===== config.mk =====
export PLATFORM = asap7
export DESIGN_NAME = csi2_pkt_ctrl
export DESIGN_NICKNAME = d
export VERILOG_FILES = /design/src/rtl/csi2_pkt_ctrl.sv
export SDC_FILE = /design/constraint.sdc
export NUM_CORES = 1
export LEC_CHECK = 0
export ABC_CLOCK_PERIOD_IN_PS = 729
export BUFFER_PORTS_ARGS = -buffer_cell BUFx2_ASAP7_75t_R
export CAP_MARGIN = 20
export CELL_PAD_IN_SITES_DETAIL_PLACEMENT = 1
export CELL_PAD_IN_SITES_GLOBAL_PLACEMENT = 2
export CORE_MARGIN = 3
export CORE_UTILIZATION = 40
export CORNER = WC
export CTS_CLUSTER_DIAMETER = 40
export DETAILED_ROUTE_END_ITERATION = 12
export PLACE_DENSITY_LB_ADDON = 0.1
export SETUP_SLACK_MARGIN = 30.0
export SLEW_MARGIN = 30
export SYNTH_ARGS = -nofsm -noshare
export SYNTH_HDL_FRONTEND = slang
export SYNTH_SLANG_ARGS = --single-unit
export TNS_END_PERCENT = 1

===== constraint.sdc =====
# times in ps, capacitances in fF
create_clock -name clk_i -period 729 [get_ports clk_i]
set_input_delay 72.9 -clock clk_i [delete_from_list [all_inputs] [get_ports clk_i]]
set_output_delay 72.9 -clock clk_i [all_outputs]
set_load 2 [all_outputs]

===== src/rtl/csi2_pkt_ctrl.sv =====
// CSI-2 packet sequencer behind the header Hamming decoder: header parse, payload
// byte accounting, truncation abort and saturating error counters.
module csi2_pkt_ctrl #(
    parameter int unsigned TIMEOUT = 16,
    parameter int unsigned CNT_W   = 16
) (
    input  logic             clk_i,
    input  logic             rst_i,
    input  logic             valid_i,
    input  logic [31:0]      data_i,
    input  logic             error_i,
    input  logic             error_corrected_i,
    output logic             pkt_done_o,
    output logic             hdr_valid_o,
    output logic [1:0]       hdr_vc_o,
    output logic [5:0]       hdr_dt_o,
    output logic [15:0]      hdr_wc_o,
    output logic             pay_valid_o,
    output logic [31:0]      pay_data_o,
    output logic [3:0]       pay_keep_o,
    output logic             pay_last_o,
    output logic [CNT_W-1:0] ecc_corr_cnt_o,
    output logic [CNT_W-1:0] ecc_fail_cnt_o,
    output logic [CNT_W-1:0] trunc_cnt_o,
    input  logic             cnt_clr_i
);

    localparam int unsigned IDLE_W  = 8;
    localparam int unsigned WC_W    = 16;
    localparam int unsigned TOT_W   = 17;
    localparam logic [5:0]  DT_SHORT_MAX = 6'h0F;

    typedef enum logic [1:0] {
        IDLE,
        PAYLOAD,
        DROP
    } state_t;

    state_t              state_q, state_d;
    logic [WC_W-1:0]     pay_rem_q, pay_rem_d;
    logic [TOT_W-1:0]    tot_rem_q, tot_rem_d;
    logic [IDLE_W-1:0]   idle_q, idle_d;

    logic                done_d, hdr_valid_d, pay_valid_d, pay_last_d;
    logic [1:0]          vc_d;
    logic [5:0]          dt_d;
    logic [15:0]         wc_d;
    logic [31:0]         pay_data_d;
    logic [3:0]          pay_keep_d;
    logic                inc_corr, inc_fail, inc_trunc;
    logic [2:0]          take;

    // Next-state and next-output decode
    always_comb begin
        state_d     = state_q;
        pay_rem_d   = pay_rem_q;
        tot_rem_d   = tot_rem_q;
        idle_d      = idle_q;
        done_d      = 1'b0;
        hdr_valid_d = 1'b0;
        vc_d        = hdr_vc_o;
        dt_d        = hdr_dt_o;
        wc_d        = hdr_wc_o;
        pay_valid_d = 1'b0;
        pay_data_d  = pay_data_o;
        pay_keep_d  = 4'h0;
        pay_last_d  = 1'b0;
        inc_corr    = 1'b0;
        inc_fail    = 1'b0;
        inc_trunc   = 1'b0;
        take        = (pay_rem_q >= WC_W'(4)) ? 3'd4 : pay_rem_q[2:0];

        case (state_q)
            IDLE: begin
                if (valid_i) begin
                    if (error_i && !error_corrected_i) begin
                        inc_fail = 1'b1;
                        state_d  = DROP;
                    end else begin
                        hdr_valid_d = 1'b1;
                        vc_d        = data_i[7:6];
                        dt_d        = data_i[5:0];
                        wc_d        = data_i[23:8];
                        inc_corr    = error_i;
                        if (data_i[5:0] <= DT_SHORT_MAX) begin
                            done_d = 1'b1;
                        end else begin
                            pay_rem_d = data_i[23:8];
                            tot_rem_d = TOT_W'(data_i[23:8]) + TOT_W'(2);
                            idle_d    = '0;
                            state_d   = PAYLOAD;
                        end
                    end
                end
            end

            PAYLOAD: begin
                if (valid_i) begin
                    idle_d = '0;
                    // Words after the payload bytes run out carry only CRC
                    if (pay_rem_q != '0) begin
                        pay_valid_d = 1'b1;
                        pay_data_d  = data_i;
                        pay_last_d  = (pay_rem_q <= WC_W'(4));
                        pay_rem_d   = pay_rem_q - WC_W'(take);
                        case (take)
                            3'd1:    pay_keep_d = 4'h1;
                            3'd2:    pay_keep_d = 4'h3;
                            3'd3:    pay_keep_d = 4'h7;
                            default: pay_keep_d = 4'hF;
                        endcase
                    end
                    tot_rem_d = tot_rem_q - TOT_W'(4);
                    if (tot_rem_q <= TOT_W'(4)) begin
                        done_d  = 1'b1;
                        state_d = IDLE;
                    end
                end else begin
                    idle_d = idle_q + IDLE_W'(1);
                    if (idle_q + IDLE_W'(1) == IDLE_W'(TIMEOUT)) begin
                        done_d    = 1'b1;
                        inc_trunc = 1'b1;
                        state_d   = IDLE;
                    end
                end
            end

            DROP: begin
                if (!valid_i) begin
                    done_d  = 1'b1;
                    state_d = IDLE;
                end
            end

            default: state_d = IDLE;
        endcase
    end

    // State, datapath and output registers
    always_ff @(posedge clk_i) begin
        if (rst_i) begin
            state_q        <= IDLE;
            pay_rem_q      <= '0;
            tot_rem_q      <= '0;
            idle_q         <= '0;
            pkt_done_o     <= 1'b0;
            hdr_valid_o    <= 1'b0;
            hdr_vc_o       <= '0;
            hdr_dt_o       <= '0;
            hdr_wc_o       <= '0;
            pay_valid_o    <= 1'b0;
            pay_data_o     <= '0;
            pay_keep_o     <= '0;
            pay_last_o     <= 1'b0;
            ecc_corr_cnt_o <= '0;
            ecc_fail_cnt_o <= '0;
            trunc_cnt_o    <= '0;
        end else begin
            state_q     <= state_d;
            pay_rem_q   <= pay_rem_d;
            tot_rem_q   <= tot_rem_d;
            idle_q      <= idle_d;
            pkt_done_o  <= done_d;
            hdr_valid_o <= hdr_valid_d;
            hdr_vc_o    <= vc_d;
            hdr_dt_o    <= dt_d;
            hdr_wc_o    <= wc_d;
            pay_valid_o <= pay_valid_d;
            pay_data_o  <= pay_data_d;
            pay_keep_o  <= pay_keep_d;
            pay_last_o  <= pay_last_d;

            // Clear wins over a same-cycle increment; counts stick at all-ones
            if (cnt_clr_i) begin
                ecc_corr_cnt_o <= '0;
                ecc_fail_cnt_o <= '0;
                trunc_cnt_o    <= '0;
            end else begin
                if (inc_corr && (ecc_corr_cnt_o != '1))
                    ecc_corr_cnt_o <= ecc_corr_cnt_o + CNT_W'(1);
                if (inc_fail && (ecc_fail_cnt_o != '1))
                    ecc_fail_cnt_o <= ecc_fail_cnt_o + CNT_W'(1);
                if (inc_trunc && (trunc_cnt_o != '1))
                    trunc_cnt_o <= trunc_cnt_o + CNT_W'(1);
            end
        end
    end

endmodule


======== Word level (Yosys, flattened, before mapping) ========
Cells that the tools add are included.
storage, ports and cells
  bits in registers ....................... 155
  logic and storage cells ................. 112
  output and inout port bits .............. 112
  bits of input ports ..................... 38
cells by class
  add/sub/neg operators ................... 7
  mux-type cells .......................... 44
  magnitude comparators ................... 4
  bitwise operators ....................... 5
  eq/ne operators ......................... 18
  reductions and logical operators ........ 18
operator list
  cell                                                                                   count
  16-bit two-way mux                                                                     5
  17-bit two-way mux                                                                     4
  16-bit by 1-bit adder with 16-bit output (second input constant)                       3
  16-bit != test (second input constant)                                                 3
  17-bit case mux with 2 select lines                                                    1
  8-bit two-way mux                                                                      4
  16-bit case mux with 2 select lines                                                    1
  16-bit by 2-bit adder with 17-bit output (second input constant)                       1
  17-bit by 3-bit less-or-equal comparator with 1-bit output (second input constant)     1
  1-bit two-way mux                                                                      17
  17-bit by 3-bit subtractor with 17-bit output (second input constant)                  1
  16-bit by 3-bit greater-or-equal comparator with 1-bit output (second input constant)  1
  16-bit by 3-bit less-or-equal comparator with 1-bit output (second input constant)     1
  8-bit case mux with 2 select lines                                                     1
  16-bit nonzero test                                                                    1
  16-bit by 3-bit subtractor with 16-bit output                                          1
  2-bit two-way mux                                                                      7
  2-bit != test (second input constant)                                                  6
  4-bit case mux with 3 select lines                                                     1
  5-bit AND reduction                                                                    2
  3-bit != test (second input constant)                                                  3
  8-bit by 1-bit adder with 8-bit output (second input constant)                         1
  8-bit by 5-bit == test with 1-bit output (second input constant)                       1
  3-bit by 2-bit == test with 1-bit output (second input constant)                       2
  other kinds (18)                                                                       27

======== Depth between registers and ports, before layout ========
Gate-level depths: netlist (run 1).
  depth after elaboration ................. 6
  depth in mapped cells ................... 8
  gate-level depth less buffers ........... 5

======== Worst setup path after synthesis (run 1) ========
OpenSTA, ideal clock, no wires.
  path kind ............................... register to register
  from .................................... reg idle_q[0]
  to ...................................... reg trunc_cnt_o[4]
  arrival ................................. 443.0 ps
  stages on the path, launching flop included .. 7
  data required time ...................... 702.2 ps
  setup time .............................. 26.8 ps
  clock period less this slack ............ 469.9 ps
  path slack .............................. 259.1 ps
  cells stage by stage .................... DFFHQNx1 OR4x1 OR5x1 AOI211x1 AO21x1 OA211x2 BUFx6f
on the way
  cells in the longest elaborated chain, start to end .. 6
ends and longest elaborated chain
  what                                      RTL line  RTL
  start: declaration                        42        logic [IDLE_W-1:0] idle_q, idle_d;
  start signal: assignment                  162       idle_q <= idle_d;
  8-bit by 1-bit adder with 8-bit output    120       if (idle_q + IDLE_W'(1) == IDLE_W'(TIMEOUT)) begin
  8-bit by 5-bit == test with 1-bit output  120
  1-bit two-way mux                         120
  1-bit two-way mux                         98        if (valid_i) begin
  1-bit two-way mux                         73        case (state_q)
  1-bit logical AND                         183       if (inc_trunc && (trunc_cnt_o != '1))
  end signal: assignment                    184       trunc_cnt_o <= trunc_cnt_o + CNT_W'(1);
  end: declaration                          24        output logic [CNT_W-1:0] trunc_cnt_o,
No other way between the ends.
A chain may end at the register's enable or synchronous reset.

======== Worst setup path after layout (run 1) ========
  from .................................... reg pay_rem_q[2]
  to ...................................... reg pay_data_o[14]
on the way
  cells in the longest elaborated chain, start to end .. 2
ends and longest elaborated chain
  what                           RTL line  RTL
  start: declaration             40        logic [WC_W-1:0] pay_rem_q, pay_rem_d;
  start signal: assignment       160       pay_rem_q <= pay_rem_d;
  16-bit nonzero test            101       if (pay_rem_q != '0) begin
  3-bit AND reduction (no line)  -
  end signal: assignment         169       pay_data_o <= pay_data_d;
  end: declaration               19        output logic [31:0] pay_data_o,
No other way between the ends.

==> results of run 1 <==
Yosys cell counts (2+ instances only):
cell type / number / area, um2
OR5x1: 6 / 0.700
AND5x2: 4 / 1.17
AND5x1: 12 / 1.40
INVx1: 146 / 6.39
XOR2x2: 8 / 1.28
AO22x1: 4 / 0.525
AO221x1: 2 / 0.292
XNOR2x2: 12 / 1.92
NOR3x1: 2 / 0.321
OAI21x1: 16 / 1.87
AO31x2: 4 / 0.933
BUFx3: 35 / 3.06
AO33x2: 2 / 0.292
OR3x1: 43 / 3.76
AO32x1: 8 / 0.933
BUFx6f: 6 / 0.875
NAND3x1: 6 / 0.962
BUFx2: 90 / 6.56
OR4x1: 13 / 1.33
OA211x2: 89 / 10.4
BUFx4f: 6 / 0.700
AOI211x1: 10 / 1.75
NOR2x1: 30 / 2.62
AO21x1: 68 / 5.95
AOI221x1: 3 / 0.612
NOR2x2: 2 / 0.292
AND2x2: 23 / 2.01
OA21x2: 23 / 2.35
NAND2x1: 66 / 5.77
DFFHQNx1: 155 / 45.2
AND3x1: 51 / 4.46
OR2x2: 14 / 1.22
AND4x1: 24 / 2.45
AOI21x1: 27 / 3.15
layer usage:
metal	wire, um	global-route usage, %	vias to the layer above
M1	-	-	3563
M2	1310	14.6	5027
M3	1530	13.6	347
M4	252	2.93	94
M5	123	2.11	0
M6	0	0	0
M7	0	0	-
kinds of logic (layout without fill, tap and decap cells):
kind of cell,after synthesis,count (layout),synth area share [%]
AOI/OAI and AO/OA,261,261,24.0
xor gates and xnor gates,21,21,2.71
DFF,155,155,36.2
buffers and inverters,283,360,14.1
and+or+nand+nor,299,299,23.1
final cells by class:
cell class	count	area share, %
Clock buffer	23	3.59
Clock inverter	9	0.755
Inverter	146	4.68
Multi-Input combinational cell	581	45.3
Sequential cell	155	32.9
Tap cell	128	2.72
Timing Repair Buffer	182	9.98
metrics by stage:
step | instances | hold slack [ps] | cell area, um2 | worst slack [ps] | power (W)
3_3_place_gp | 1171 | 84.7 | 130 | 172 | 0.000369
2_1_floorplan | 1019 | 80.1 | 125 | 259 | 0.000354
4_1_cts | 1223 | 0.426 | 137 | 163 | 0.000567
3_5_place_dp | 1173 | 85.2 | 130 | 169 | 0.000370
6_report | 1224 | 11.1 | 137 | 156 | 0.000563
5_1_grt | 1224 | 0.632 | 137 | 131 | 0.000581
flip-flops by register name (all words and copies together) (netlist names), 2 cells and up:
signal          count
ecc_fail_cnt_o     16
state_q             2
hdr_wc_o           16
pay_data_o         32
ecc_corr_cnt_o     16
tot_rem_q          17
pay_rem_q          16
pay_keep_o          4
idle_q              8
hdr_vc_o            2
trunc_cnt_o        16
hdr_dt_o            6
power by group:
| part | internal [W] | switching [W] |
|---|---|---|
| Clock | 0.000117 | 0.0000829 |
| Combinational | 0.0000606 | 0.0000676 |
| Sequential | 0.000221 | 0.0000124 |
cell usage in the layout (no fill, tap or decap), drive strengths merged, types with 6 or more instances in the layout:
cell	n
NAND2	67
OA211	89
BUF	205
OA21	23
AO21	69
OR2	14
AND4	24
AOI21	27
AOI211	10
AND2	23
AND5	16
DFFHQN	155
OR5	7
XOR2	8
OR4	13
NOR2	32
XNOR2	13
AO32	8
INV	154
OAI21	16
OR3	44
AND3	51
NAND3	6
worst max path at each step:
stage,start,slack (ps),endpoint,cells after the start
3_3_place_gp,pay_rem_q[2]$_SDFFE_PP0P_,172,pay_data_o[14]$_SDFFE_PP0P_,5
4_1_cts,pay_rem_q[2]$_SDFFE_PP0P_,163,pay_data_o[14]$_SDFFE_PP0P_,6
2_1_floorplan,idle_q[0]$_SDFFE_PP0P_,259,trunc_cnt_o[4]$_SDFFE_PP0P_,6
3_5_place_dp,pay_rem_q[2]$_SDFFE_PP0P_,169,pay_data_o[17]$_SDFFE_PP0P_,5
6_report,pay_rem_q[2]$_SDFFE_PP0P_,156,pay_data_o[14]$_SDFFE_PP0P_,6
5_1_grt,pay_rem_q[2]$_SDFFE_PP0P_,131,pay_data_o[14]$_SDFFE_PP0P_,6
==> results.yml, run 1 <==
worst_setup_path:
  r2r_cells: 6
  worst-setup-path-type: "flip-flop to flip-flop"
  timing.rr.start: "pay_rem_q[2]$_SDFFE_PP0P_"
  cp_max_fo: 46
  end_kind: "flip-flop"
  max_stage_delay_ps: 121
  slowest_stage: "DFFHQNx1"
  cp_cell_sequence: "AND4x1, AND5x1, OR3x2, BUFx6f, NAND2x1, OA211x2"
  arrival_ps: 692
  path_buf_inv: 1
  ff2ff_setup_slack_ps: 156
  path_delay_family: "simple AND/OR/NAND/NOR gates"
  rr_endpoint: "pay_data_o[14]$_SDFFE_PP0P_"
  critPathLaunchType: "flip-flop"
  required_ps: 848
drt:
  drt-total-wl_mm: 3.22
  dr.pass1.iters: 4
  ant_nets: 0
  wl_per_cell_um: 2.63
  drc: 0
  avgViaCountPerCell: 7.38
  num_vias: 9031
  drt-initial-drc-count: 190
timing:
  max_freq_mhz: 1740
  tns_ps: 0
  setup_viol: 0
  fin_crit_ps: 573
  final_max_slew_viol_count: 0
  rsz0062_at_grt: "false"
  tightest_slew_ps: 208
  slew_headroom_pct: 35.0
  finalCritPeriodShare_pct: 78.6
  fin_skew_ps: 7.61
  finalHoldViolCount: 0
clock_network:
  clk_latency_ps: 127
  cts_resized: 0
  postCtsSetupBuffers: 0
  cts_root_buffer: "BUFx4"
  cts_buffer_depth: 2
  tritoncts: "built"
  path_clk_slew_ps: 26
  clock_sinks: 155
  holdBufCountCts: 18
  numCtsBuffers: 17
  cts_max_level: 4
yosys:
  netlist_area_um2: 125
  ys_ff_latch: 155
  async_flop_share_pct: 0
  yosysWarnings: 1
  ys_types: 43
  synthCells: 1019
  ys.flop_type: "DFFHQNx1"
  syn_nets: 1057
  syn_avg_cell_area_um2: 0.123
  yosysSeqAreaShare_pct: 36.2
job:
  max-cap-violations: 0
layout:
  antenna_cells: 0
  register_area_um2: 45.2
  drive_above_1_share_pct: 36.8
  utilization_pct: 45.1
  fin_nets: 1121
  multi_input_area_um2: 62.2
  fillers: 1995
  area_growth_pct: 9.78
global_route:
  grt.overflow.total: 0
  grt_pass1_vias: 8513
  grt_pass1_wl_mm: 4.87
  grt_max_degree: 47
  grt_use_total_pct: 6.86
power_and_ir_drop:
  leakagePower_nw: 1750
  peakVddDrop_mv: 1.39
  pwr_density_cell_nw_per_um2: 4110
placed_design:
  routabilityCongestion: 0.532
  place_hpwl_mm: 2.39
  portBuffers: 149
min_path:
  hold_path.class: "input pin to flip-flop"
  min_to: "pay_data_o[18]$_SDFFE_PP0P_"
  min_path_cells: 2
  hp-start: "data_i[18]"
floorplan:
  io_pins: 150
  fp-row-count: 64
  dieWidth_um: 23.7
  start_util_pct: 41.1
  die_h_um: 23.7
  core_area_um2: 304
  die_area_um2: 561
run_status:
  status: "finished clean"
Power figures use the tool's default switching activity.
==> run 2: changes to the inputs <==
--- a/config.mk
+++ b/config.mk
@@ -5,13 +5,13 @@
 export SDC_FILE = /design/constraint.sdc
 export NUM_CORES = 1
 export LEC_CHECK = 0
-export ABC_CLOCK_PERIOD_IN_PS = 729
+export ABC_CLOCK_PERIOD_IN_PS = 580
 export BUFFER_PORTS_ARGS = -buffer_cell BUFx2_ASAP7_75t_R
 export CAP_MARGIN = 20
 export CELL_PAD_IN_SITES_DETAIL_PLACEMENT = 1
 export CELL_PAD_IN_SITES_GLOBAL_PLACEMENT = 2
 export CORE_MARGIN = 3
-export CORE_UTILIZATION = 40
+export CORE_UTILIZATION = 37
 export CORNER = WC
 export CTS_CLUSTER_DIAMETER = 40
 export DETAILED_ROUTE_END_ITERATION = 12
==> constraint.sdc (replaced) <==
# times in ps, capacitances in fF
create_clock -name clk_i -period 580 [get_ports clk_i]
set_input_delay 58 -clock clk_i [delete_from_list [all_inputs] [get_ports clk_i]]
set_output_delay 58 -clock clk_i [all_outputs]
set_load 2 [all_outputs]
==> run 2 against run 1 <==
- non-clock buffer count is 34 higher
- via count increased by 2.0%
- worst setup slack got worse by 65 ps
- die area up 6.0%
- clock-buffer cell count grew 2
- register-to-register slack worse by 65 ps
- design area grew 2.0%
- critical path depth did not move
- sequential cell count is the same
==> results.yml, run 2 (synthesis gave the netlist of run 1 again) <==
floorplan:
  die_area_um2: 594
  io_pins: 150
  die_h_um: 24.4
  start_util_pct: 37.7
  dieWidth_um: 24.4
  core_area_um2: 331
  fp-row-count: 67
layout:
  area_growth_pct: 11.9
  mostFrequentLayoutCells: "203 x BUFx2, 155 x DFFHQNx1, 145 x INVx1, 89 x OA211x2, 68 x AO21x1"
  fin_nets: 1155
  drive_above_1_share_pct: 38.6
  final_common_cell: "BUFx2"
  largest_register_ffs: 32
  antenna_cells: 0
  reg_top3: "pay_data_o: 32 flops, tot_rem_q: 17 flops"
  fillers: 2142
  regMostFlops: "pay_data_o"
  stdcell_count: 1262
worst_setup_path:
  rr_endpoint: "pay_data_o[15]$_SDFFE_PP0P_"
  arrival_ps: 606
  critPathLaunchType: "flip-flop"
  cp-startpoint: "pay_rem_q[14]$_SDFFE_PP0P_"
  cp_max_fo: 21
  crit_end: "pay_data_o[15]$_SDFFE_PP0P_"
  cp_cell_sequence: "AND5x2, AND5x1, OR3x2, BUFx5, NAND2x1, OA211x2"
  required_ps: 697
  worst-setup-path-type: "flip-flop to flip-flop"
  timing.rr.start: "pay_rem_q[14]$_SDFFE_PP0P_"
  r2r_cells: 6
  end_kind: "flip-flop"
  ff2ff_setup_slack_ps: 91
  slowest_stage: "DFFHQNx1"
  max_stage_delay_ps: 111
min_path:
  hold_path.class: "input pin to flip-flop"
  min_path_cells: 3
timing:
  fin_crit_ps: 489
  slew_headroom_pct: 44.1
  worst_hold_slack_ps: 9.59
  finalHoldViolCount: 0
  tightest_slew_ps: 179
  rsz0062_at_grt: "false"
  fin_skew_ps: 8.83
  finalCritPeriodShare_pct: 84.4
  tns_ps: 0
  max_freq_mhz: 2040
  setup_viol: 0
  final_max_slew_viol_count: 0
clock_network:
  clock_sinks: 155
  tritoncts: "built"
  cts_max_level: 4
  clk_latency_ps: 128
  cts_root_buffer: "BUFx4"
  cts_buffer_depth: 2
  path_clk_slew_ps: 26
  numCtsBuffers: 17
placed_design:
  dp_cells: 1191
  place_hpwl_mm: 2.45
  portBuffers: 149
  routabilityCongestion: 0.544
drt:
  avgViaCountPerCell: 7.30
  ant_nets: 0
  dr.pass1.iters: 4
  wl_per_cell_um: 2.60
  drt-initial-drc-count: 190
  drt-total-wl_mm: 3.29
  num_vias: 9209
  drc: 0
global_route:
  grt_use_total_pct: 6.51
  grt.overflow.total: 0
  grt_max_degree: 47
  grt_pass1_vias: 8579
  grt_pass1_wl_mm: 4.87
run_status:
  status: "finished clean"
power_and_ir_drop:
  peakVddDrop_mv: 2.27
  pwr_density_cell_nw_per_um2: 5180
  leakagePower_nw: 1800
job:
  max-cap-violations: 0
run 2: cell count changes in the layout (fill, tap and decap cells not counted), sizes merged:
| cell | previous run | this run |
|---|---|---|
| INV | 154 | 151 |
| BUF | 205 | 241 |
| CKINVDC | 1 | 0 |
run 2: what timing repair did:
| action | in CTS | in global routing |
|---|---|---|
| endpoints found under the hold margin | 56 | 7 |
| hold buffers | 34 | 7 |
| endpoints found under the setup margin | 0 | 0 |
| setup buffers | 0 | 0 |
| resized for setup | 0 | 0 |
run 2: critical path: cells and delay by family, from the launching register on:
family                 cells  cell delay (ps)
and+or+nand+nor            4              228
DFF                        1              111
buffers and inverters      1               71
AOI/OAI and AO/OA          1               55
run 2: worst min path at each step:
stage / start / endpoint
final: data_i[7] / hdr_vc_o[1]$_SDFFE_PP0P_
after floorplan: trunc_cnt_o[12]$_SDFFE_PP0P_ / trunc_cnt_o[12]$_SDFFE_PP0P_
after CTS: data_i[24] / pay_data_o[24]$_SDFFE_PP0P_
after global routing: data_i[7] / pay_data_o[7]$_SDFFE_PP0P_
after global placement: ecc_fail_cnt_o[15]$_SDFFE_PP0P_ / ecc_fail_cnt_o[15]$_SDFFE_PP0P_
after detailed placement: ecc_corr_cnt_o[10]$_SDFFE_PP0P_ / ecc_corr_cnt_o[10]$_SDFFE_PP0P_
run 2: cell type report:
cell class	instances	area, um2	share of cell area [%]
multi-input cells	581	62.2	44.5
flip-flops and latches	155	45.2	32.3
repair buffers	216	16.1	11.5
inverters	146	6.42	4.59
clock buffers	25	5.61	4.01
well taps	134	3.91	2.79
clock inverters	5	0.423	0.302
run 2: through the flow:
| step | total power [W] | setup WS [ps] | util [%] | area, um2 |
|---|---|---|---|---|
| after global placement | 0.000466 | 104 | 39.4 | 130 |
| after detailed placement | 0.000467 | 96.9 | 39.5 | 131 |
| after CTS | 0.000729 | 92.0 | 42.1 | 139 |
| after floorplan | 0.000445 | 110 | - | 125 |
| after global routing | 0.000747 | 70.0 | 42.2 | 140 |
| final | 0.000724 | 90.6 | 42.2 | 140 |
run 2: routing by layer:
metal	share of wire, %	vias to the layer above	routed length (um)	global-route usage [%]
M5	3.6	0	117	1.79
M6	0	0	0	0
M1	-	3628	-	-
M2	41	5134	1340	14.0
M4	7.5	96	248	2.63
M3	48	351	1580	13.1
M7	0	-	0	0
run 2: power breakdown:
part | switching, W | internal (W) | total (W) | leakage [nW]
sequential | 0.0000139 | 0.000278 | 0.000292 | 406
clock | 0.0000994 | 0.000164 | 0.000263 | 125
combinational | 0.0000878 | 0.0000796 | 0.000169 | 1270
total | 0.000201 | 0.000521 | 0.000724 | 1800
==> run 3: changes to the inputs <==
--- a/config.mk
+++ b/config.mk
@@ -5,13 +5,13 @@
 export SDC_FILE = /design/constraint.sdc
 export NUM_CORES = 1
 export LEC_CHECK = 0
-export ABC_CLOCK_PERIOD_IN_PS = 580
+export ABC_CLOCK_PERIOD_IN_PS = 390
 export BUFFER_PORTS_ARGS = -buffer_cell BUFx2_ASAP7_75t_R
 export CAP_MARGIN = 20
 export CELL_PAD_IN_SITES_DETAIL_PLACEMENT = 1
 export CELL_PAD_IN_SITES_GLOBAL_PLACEMENT = 2
 export CORE_MARGIN = 3
-export CORE_UTILIZATION = 37
+export CORE_UTILIZATION = 33
 export CORNER = WC
 export CTS_CLUSTER_DIAMETER = 40
 export DETAILED_ROUTE_END_ITERATION = 12
==> constraint.sdc (replaced) <==
# times in ps, capacitances in fF
create_clock -name clk_i -period 390 [get_ports clk_i]
set_input_delay 39 -clock clk_i [delete_from_list [all_inputs] [get_ports clk_i]]
set_output_delay 39 -clock clk_i [all_outputs]
set_load 2 [all_outputs]
==> run 3 against run 2 <==
- the run now ends with setup timing unresolved
- first-iteration DRC count is 22% lower
- clock power is 38% higher
- worst setup slack worse by 120 ps
- via count is 6.0% higher
- clock skew is 0.44 ps lower
- fmax is 18% higher
- worst hold slack worse by 2.0 ps
- final cell count is 12% higher
- total power is 50% higher
- largest power group unchanged
==> results.yml, run 3 (synthesis gave the netlist of run 1 again) <==
timing:
  fin_crit_ps: 415
  tns_ps: -840
  finalHoldViolCount: 0
  setup_viol: 59
  max_freq_mhz: 2410
  fin_skew_ps: 8.38
  rsz0062_at_grt: "true"
  finalCritPeriodShare_pct: 106
  worst_slack_ps: -25.0
  tightest_slew_ps: 159
  slew_headroom_pct: 50.3
  final_max_slew_viol_count: 0
run_status:
  status: "finished, violations left"
  violations: "setup timing"
drt:
  dr_wl_m3_mm: 1.72
  num_vias: 9765
  drt-initial-drc-count: 148
  wl_m2_mm: 1.44
  dr_wl_m4_um: 241
  dr.pass1.iters: 3
  drc: 0
  drt-total-wl_mm: 3.52
  ant_nets: 0
  avgViaCountPerCell: 6.88
  wl_per_cell_um: 2.48
clock_network:
  cts_root_buffer: "BUFx4"
  numCtsBuffers: 17
  path_clk_slew_ps: 25
  cts_buffer_depth: 2
  cts_max_level: 4
  tritoncts: "built"
  postCtsSetupBuffers: 0
  clk_latency_ps: 127
  clock_sinks: 155
layout:
  fillers: 2436
  fin_area_um2: 154
  reg_top3: "pay_data_o: 32 flops, tot_rem_q: 17 flops"
  final_common_cell: "BUFx2"
  regMostFlops: "pay_data_o"
  mostFrequentLayoutCells: "295 x BUFx2, 155 x DFFHQNx1, 135 x INVx1, 89 x OA211x2, 68 x AO21x1"
  antenna_cells: 0
  stdcell_count: 1419
  utilization_pct: 41.5
  multi_input_area_um2: 63.4
  fin_nets: 1302
  register_area_um2: 45.2
  area_growth_pct: 23.3
  drive_above_1_share_pct: 47.8
  largest_register_ffs: 32
worst_setup_path:
  end_kind: "flip-flop"
  slowest_stage: "DFFHQNx1"
  required_ps: 495
  timing.rr.start: "idle_q[0]$_SDFFE_PP0P_"
  max_stage_delay_ps: 82
  arrival_ps: 520
  worst-setup-path-type: "flip-flop to flip-flop"
  path_buf_inv: 1
  rr_endpoint: "trunc_cnt_o[1]$_SDFFE_PP0P_"
  path_delay_family: "simple AND/OR/NAND/NOR gates"
  r2r_cells: 6
  critPathLaunchType: "flip-flop"
  ff2ff_setup_slack_ps: -25
  cp_max_fo: 6
  cp_cell_sequence: "OR4x1, OR5x1, AOI211x1, BUFx6f, AND4x1, OR2x2"
placed_design:
  place_area_um2: 142
  routabilityCongestion: 0.544
  place_hpwl_mm: 2.70
  dp_cells: 1337
  portBuffers: 149
floorplan:
  io_pins: 150
  start_util_pct: 33.6
  fp-row-count: 71
  die_h_um: 25.5
  dieWidth_um: 25.5
  core_area_um2: 372
  die_area_um2: 648
power_and_ir_drop:
  pwr_density_cell_nw_per_um2: 7050
  peakVddDrop_mv: 2.72
  leakagePower_nw: 2110
global_route:
  grt.overflow.total: 0
  grt_pass1_wl_mm: 5.30
  grt_use_total_pct: 6.49
  grt_pass1_vias: 9271
  grt_max_degree: 43
min_path:
  min_path_cells: 3
  hold_path.class: "input pin to flip-flop"
  min_to: "pay_data_o[9]$_SDFFE_PP0P_"
  hp-start: "data_i[9]"
job:
  max-cap-violations: 0
-- run 3: cell count changes in the layout (fill, tap and decap cells not counted), moves of 3 or more --
cell     change
BUFx2       +92
BUFx3       +38
BUFx6f      +19
INVx1       -10
INVx2        +9
AND3x1       -5
AND4x1       -4
AND4x2       +4
BUFx5        -4
AND2x2       -3
AND3x2       +3
NAND2x1      -3
NAND2x2      +3
-- run 3: tightest hold or removal path: stages --
cell and delay (ps):
BUFx2 26, BUFx2 39, OA211x2 50
-- run 3: per-layer routing --
metal	vias to the layer above	global-route usage, %
M1	3923	-
M2	5395	13.9
M5	2	1.65
M3	342	13.3
M7	-	0
M6	0	0
M4	103	2.51
-- run 3: final cells by class --
class,count,share of cell area (%)
Timing Repair Buffer,363,18.9
Tap cell,142,2.69
Multi-Input combinational cell,581,41.2
Clock buffer,26,3.30
Clock inverter,6,0.322
Sequential cell,155,29.3
Inverter,146,4.27
-- run 3: worst max-delay path by stage --
stage,startpoint,end,slack (ps),depth (start not counted)
after detailed placement,idle_q[0]$_SDFFE_PP0P_,trunc_cnt_o[1]$_SDFFE_PP0P_,-25,6
final,idle_q[0]$_SDFFE_PP0P_,trunc_cnt_o[1]$_SDFFE_PP0P_,-25,6
after floorplan,idle_q[0]$_SDFFE_PP0P_,trunc_cnt_o[4]$_SDFFE_PP0P_,-68,6
after global routing,idle_q[0]$_SDFFE_PP0P_,trunc_cnt_o[1]$_SDFFE_PP0P_,-42,6
after CTS,idle_q[0]$_SDFFE_PP0P_,trunc_cnt_o[1]$_SDFFE_PP0P_,-27,6
after global placement,state_q[0]$_SDFFE_PP0P_,ecc_corr_cnt_o[6]$_SDFFE_PP0P_,-16,6
-- run 3: what timing repair did --
| item | in CTS | in global routing |
|---|---|---|
| endpoints found under the setup margin | 152 | 164 |
| gates resized for setup | 39 | 51 |
| hold buffers | 45 | 5 |
| endpoints found under the hold margin | 51 | 6 |
| pin swaps | 42 | 27 |
-- run 3: metrics by stage --
step                      hold slack (ps)  total power, W  setup WS (ps)
final                                7.62         0.00109          -25.0
after global routing                0.105         0.00113          -42.4
after CTS                            2.06         0.00109          -27.0
after detailed placement             87.4        0.000723          -24.5
after global placement               85.7        0.000722          -15.8
after floorplan                      71.4        0.000661          -67.6
-- run 3: power by group --
group          switching (W)  internal (W)  leakage, nW  total, W
clock               0.000147      0.000215          112  0.000362
sequential         0.0000135      0.000413          406  0.000427
combinational       0.000149      0.000147         1600  0.000297
total               0.000309      0.000775         2110   0.00109
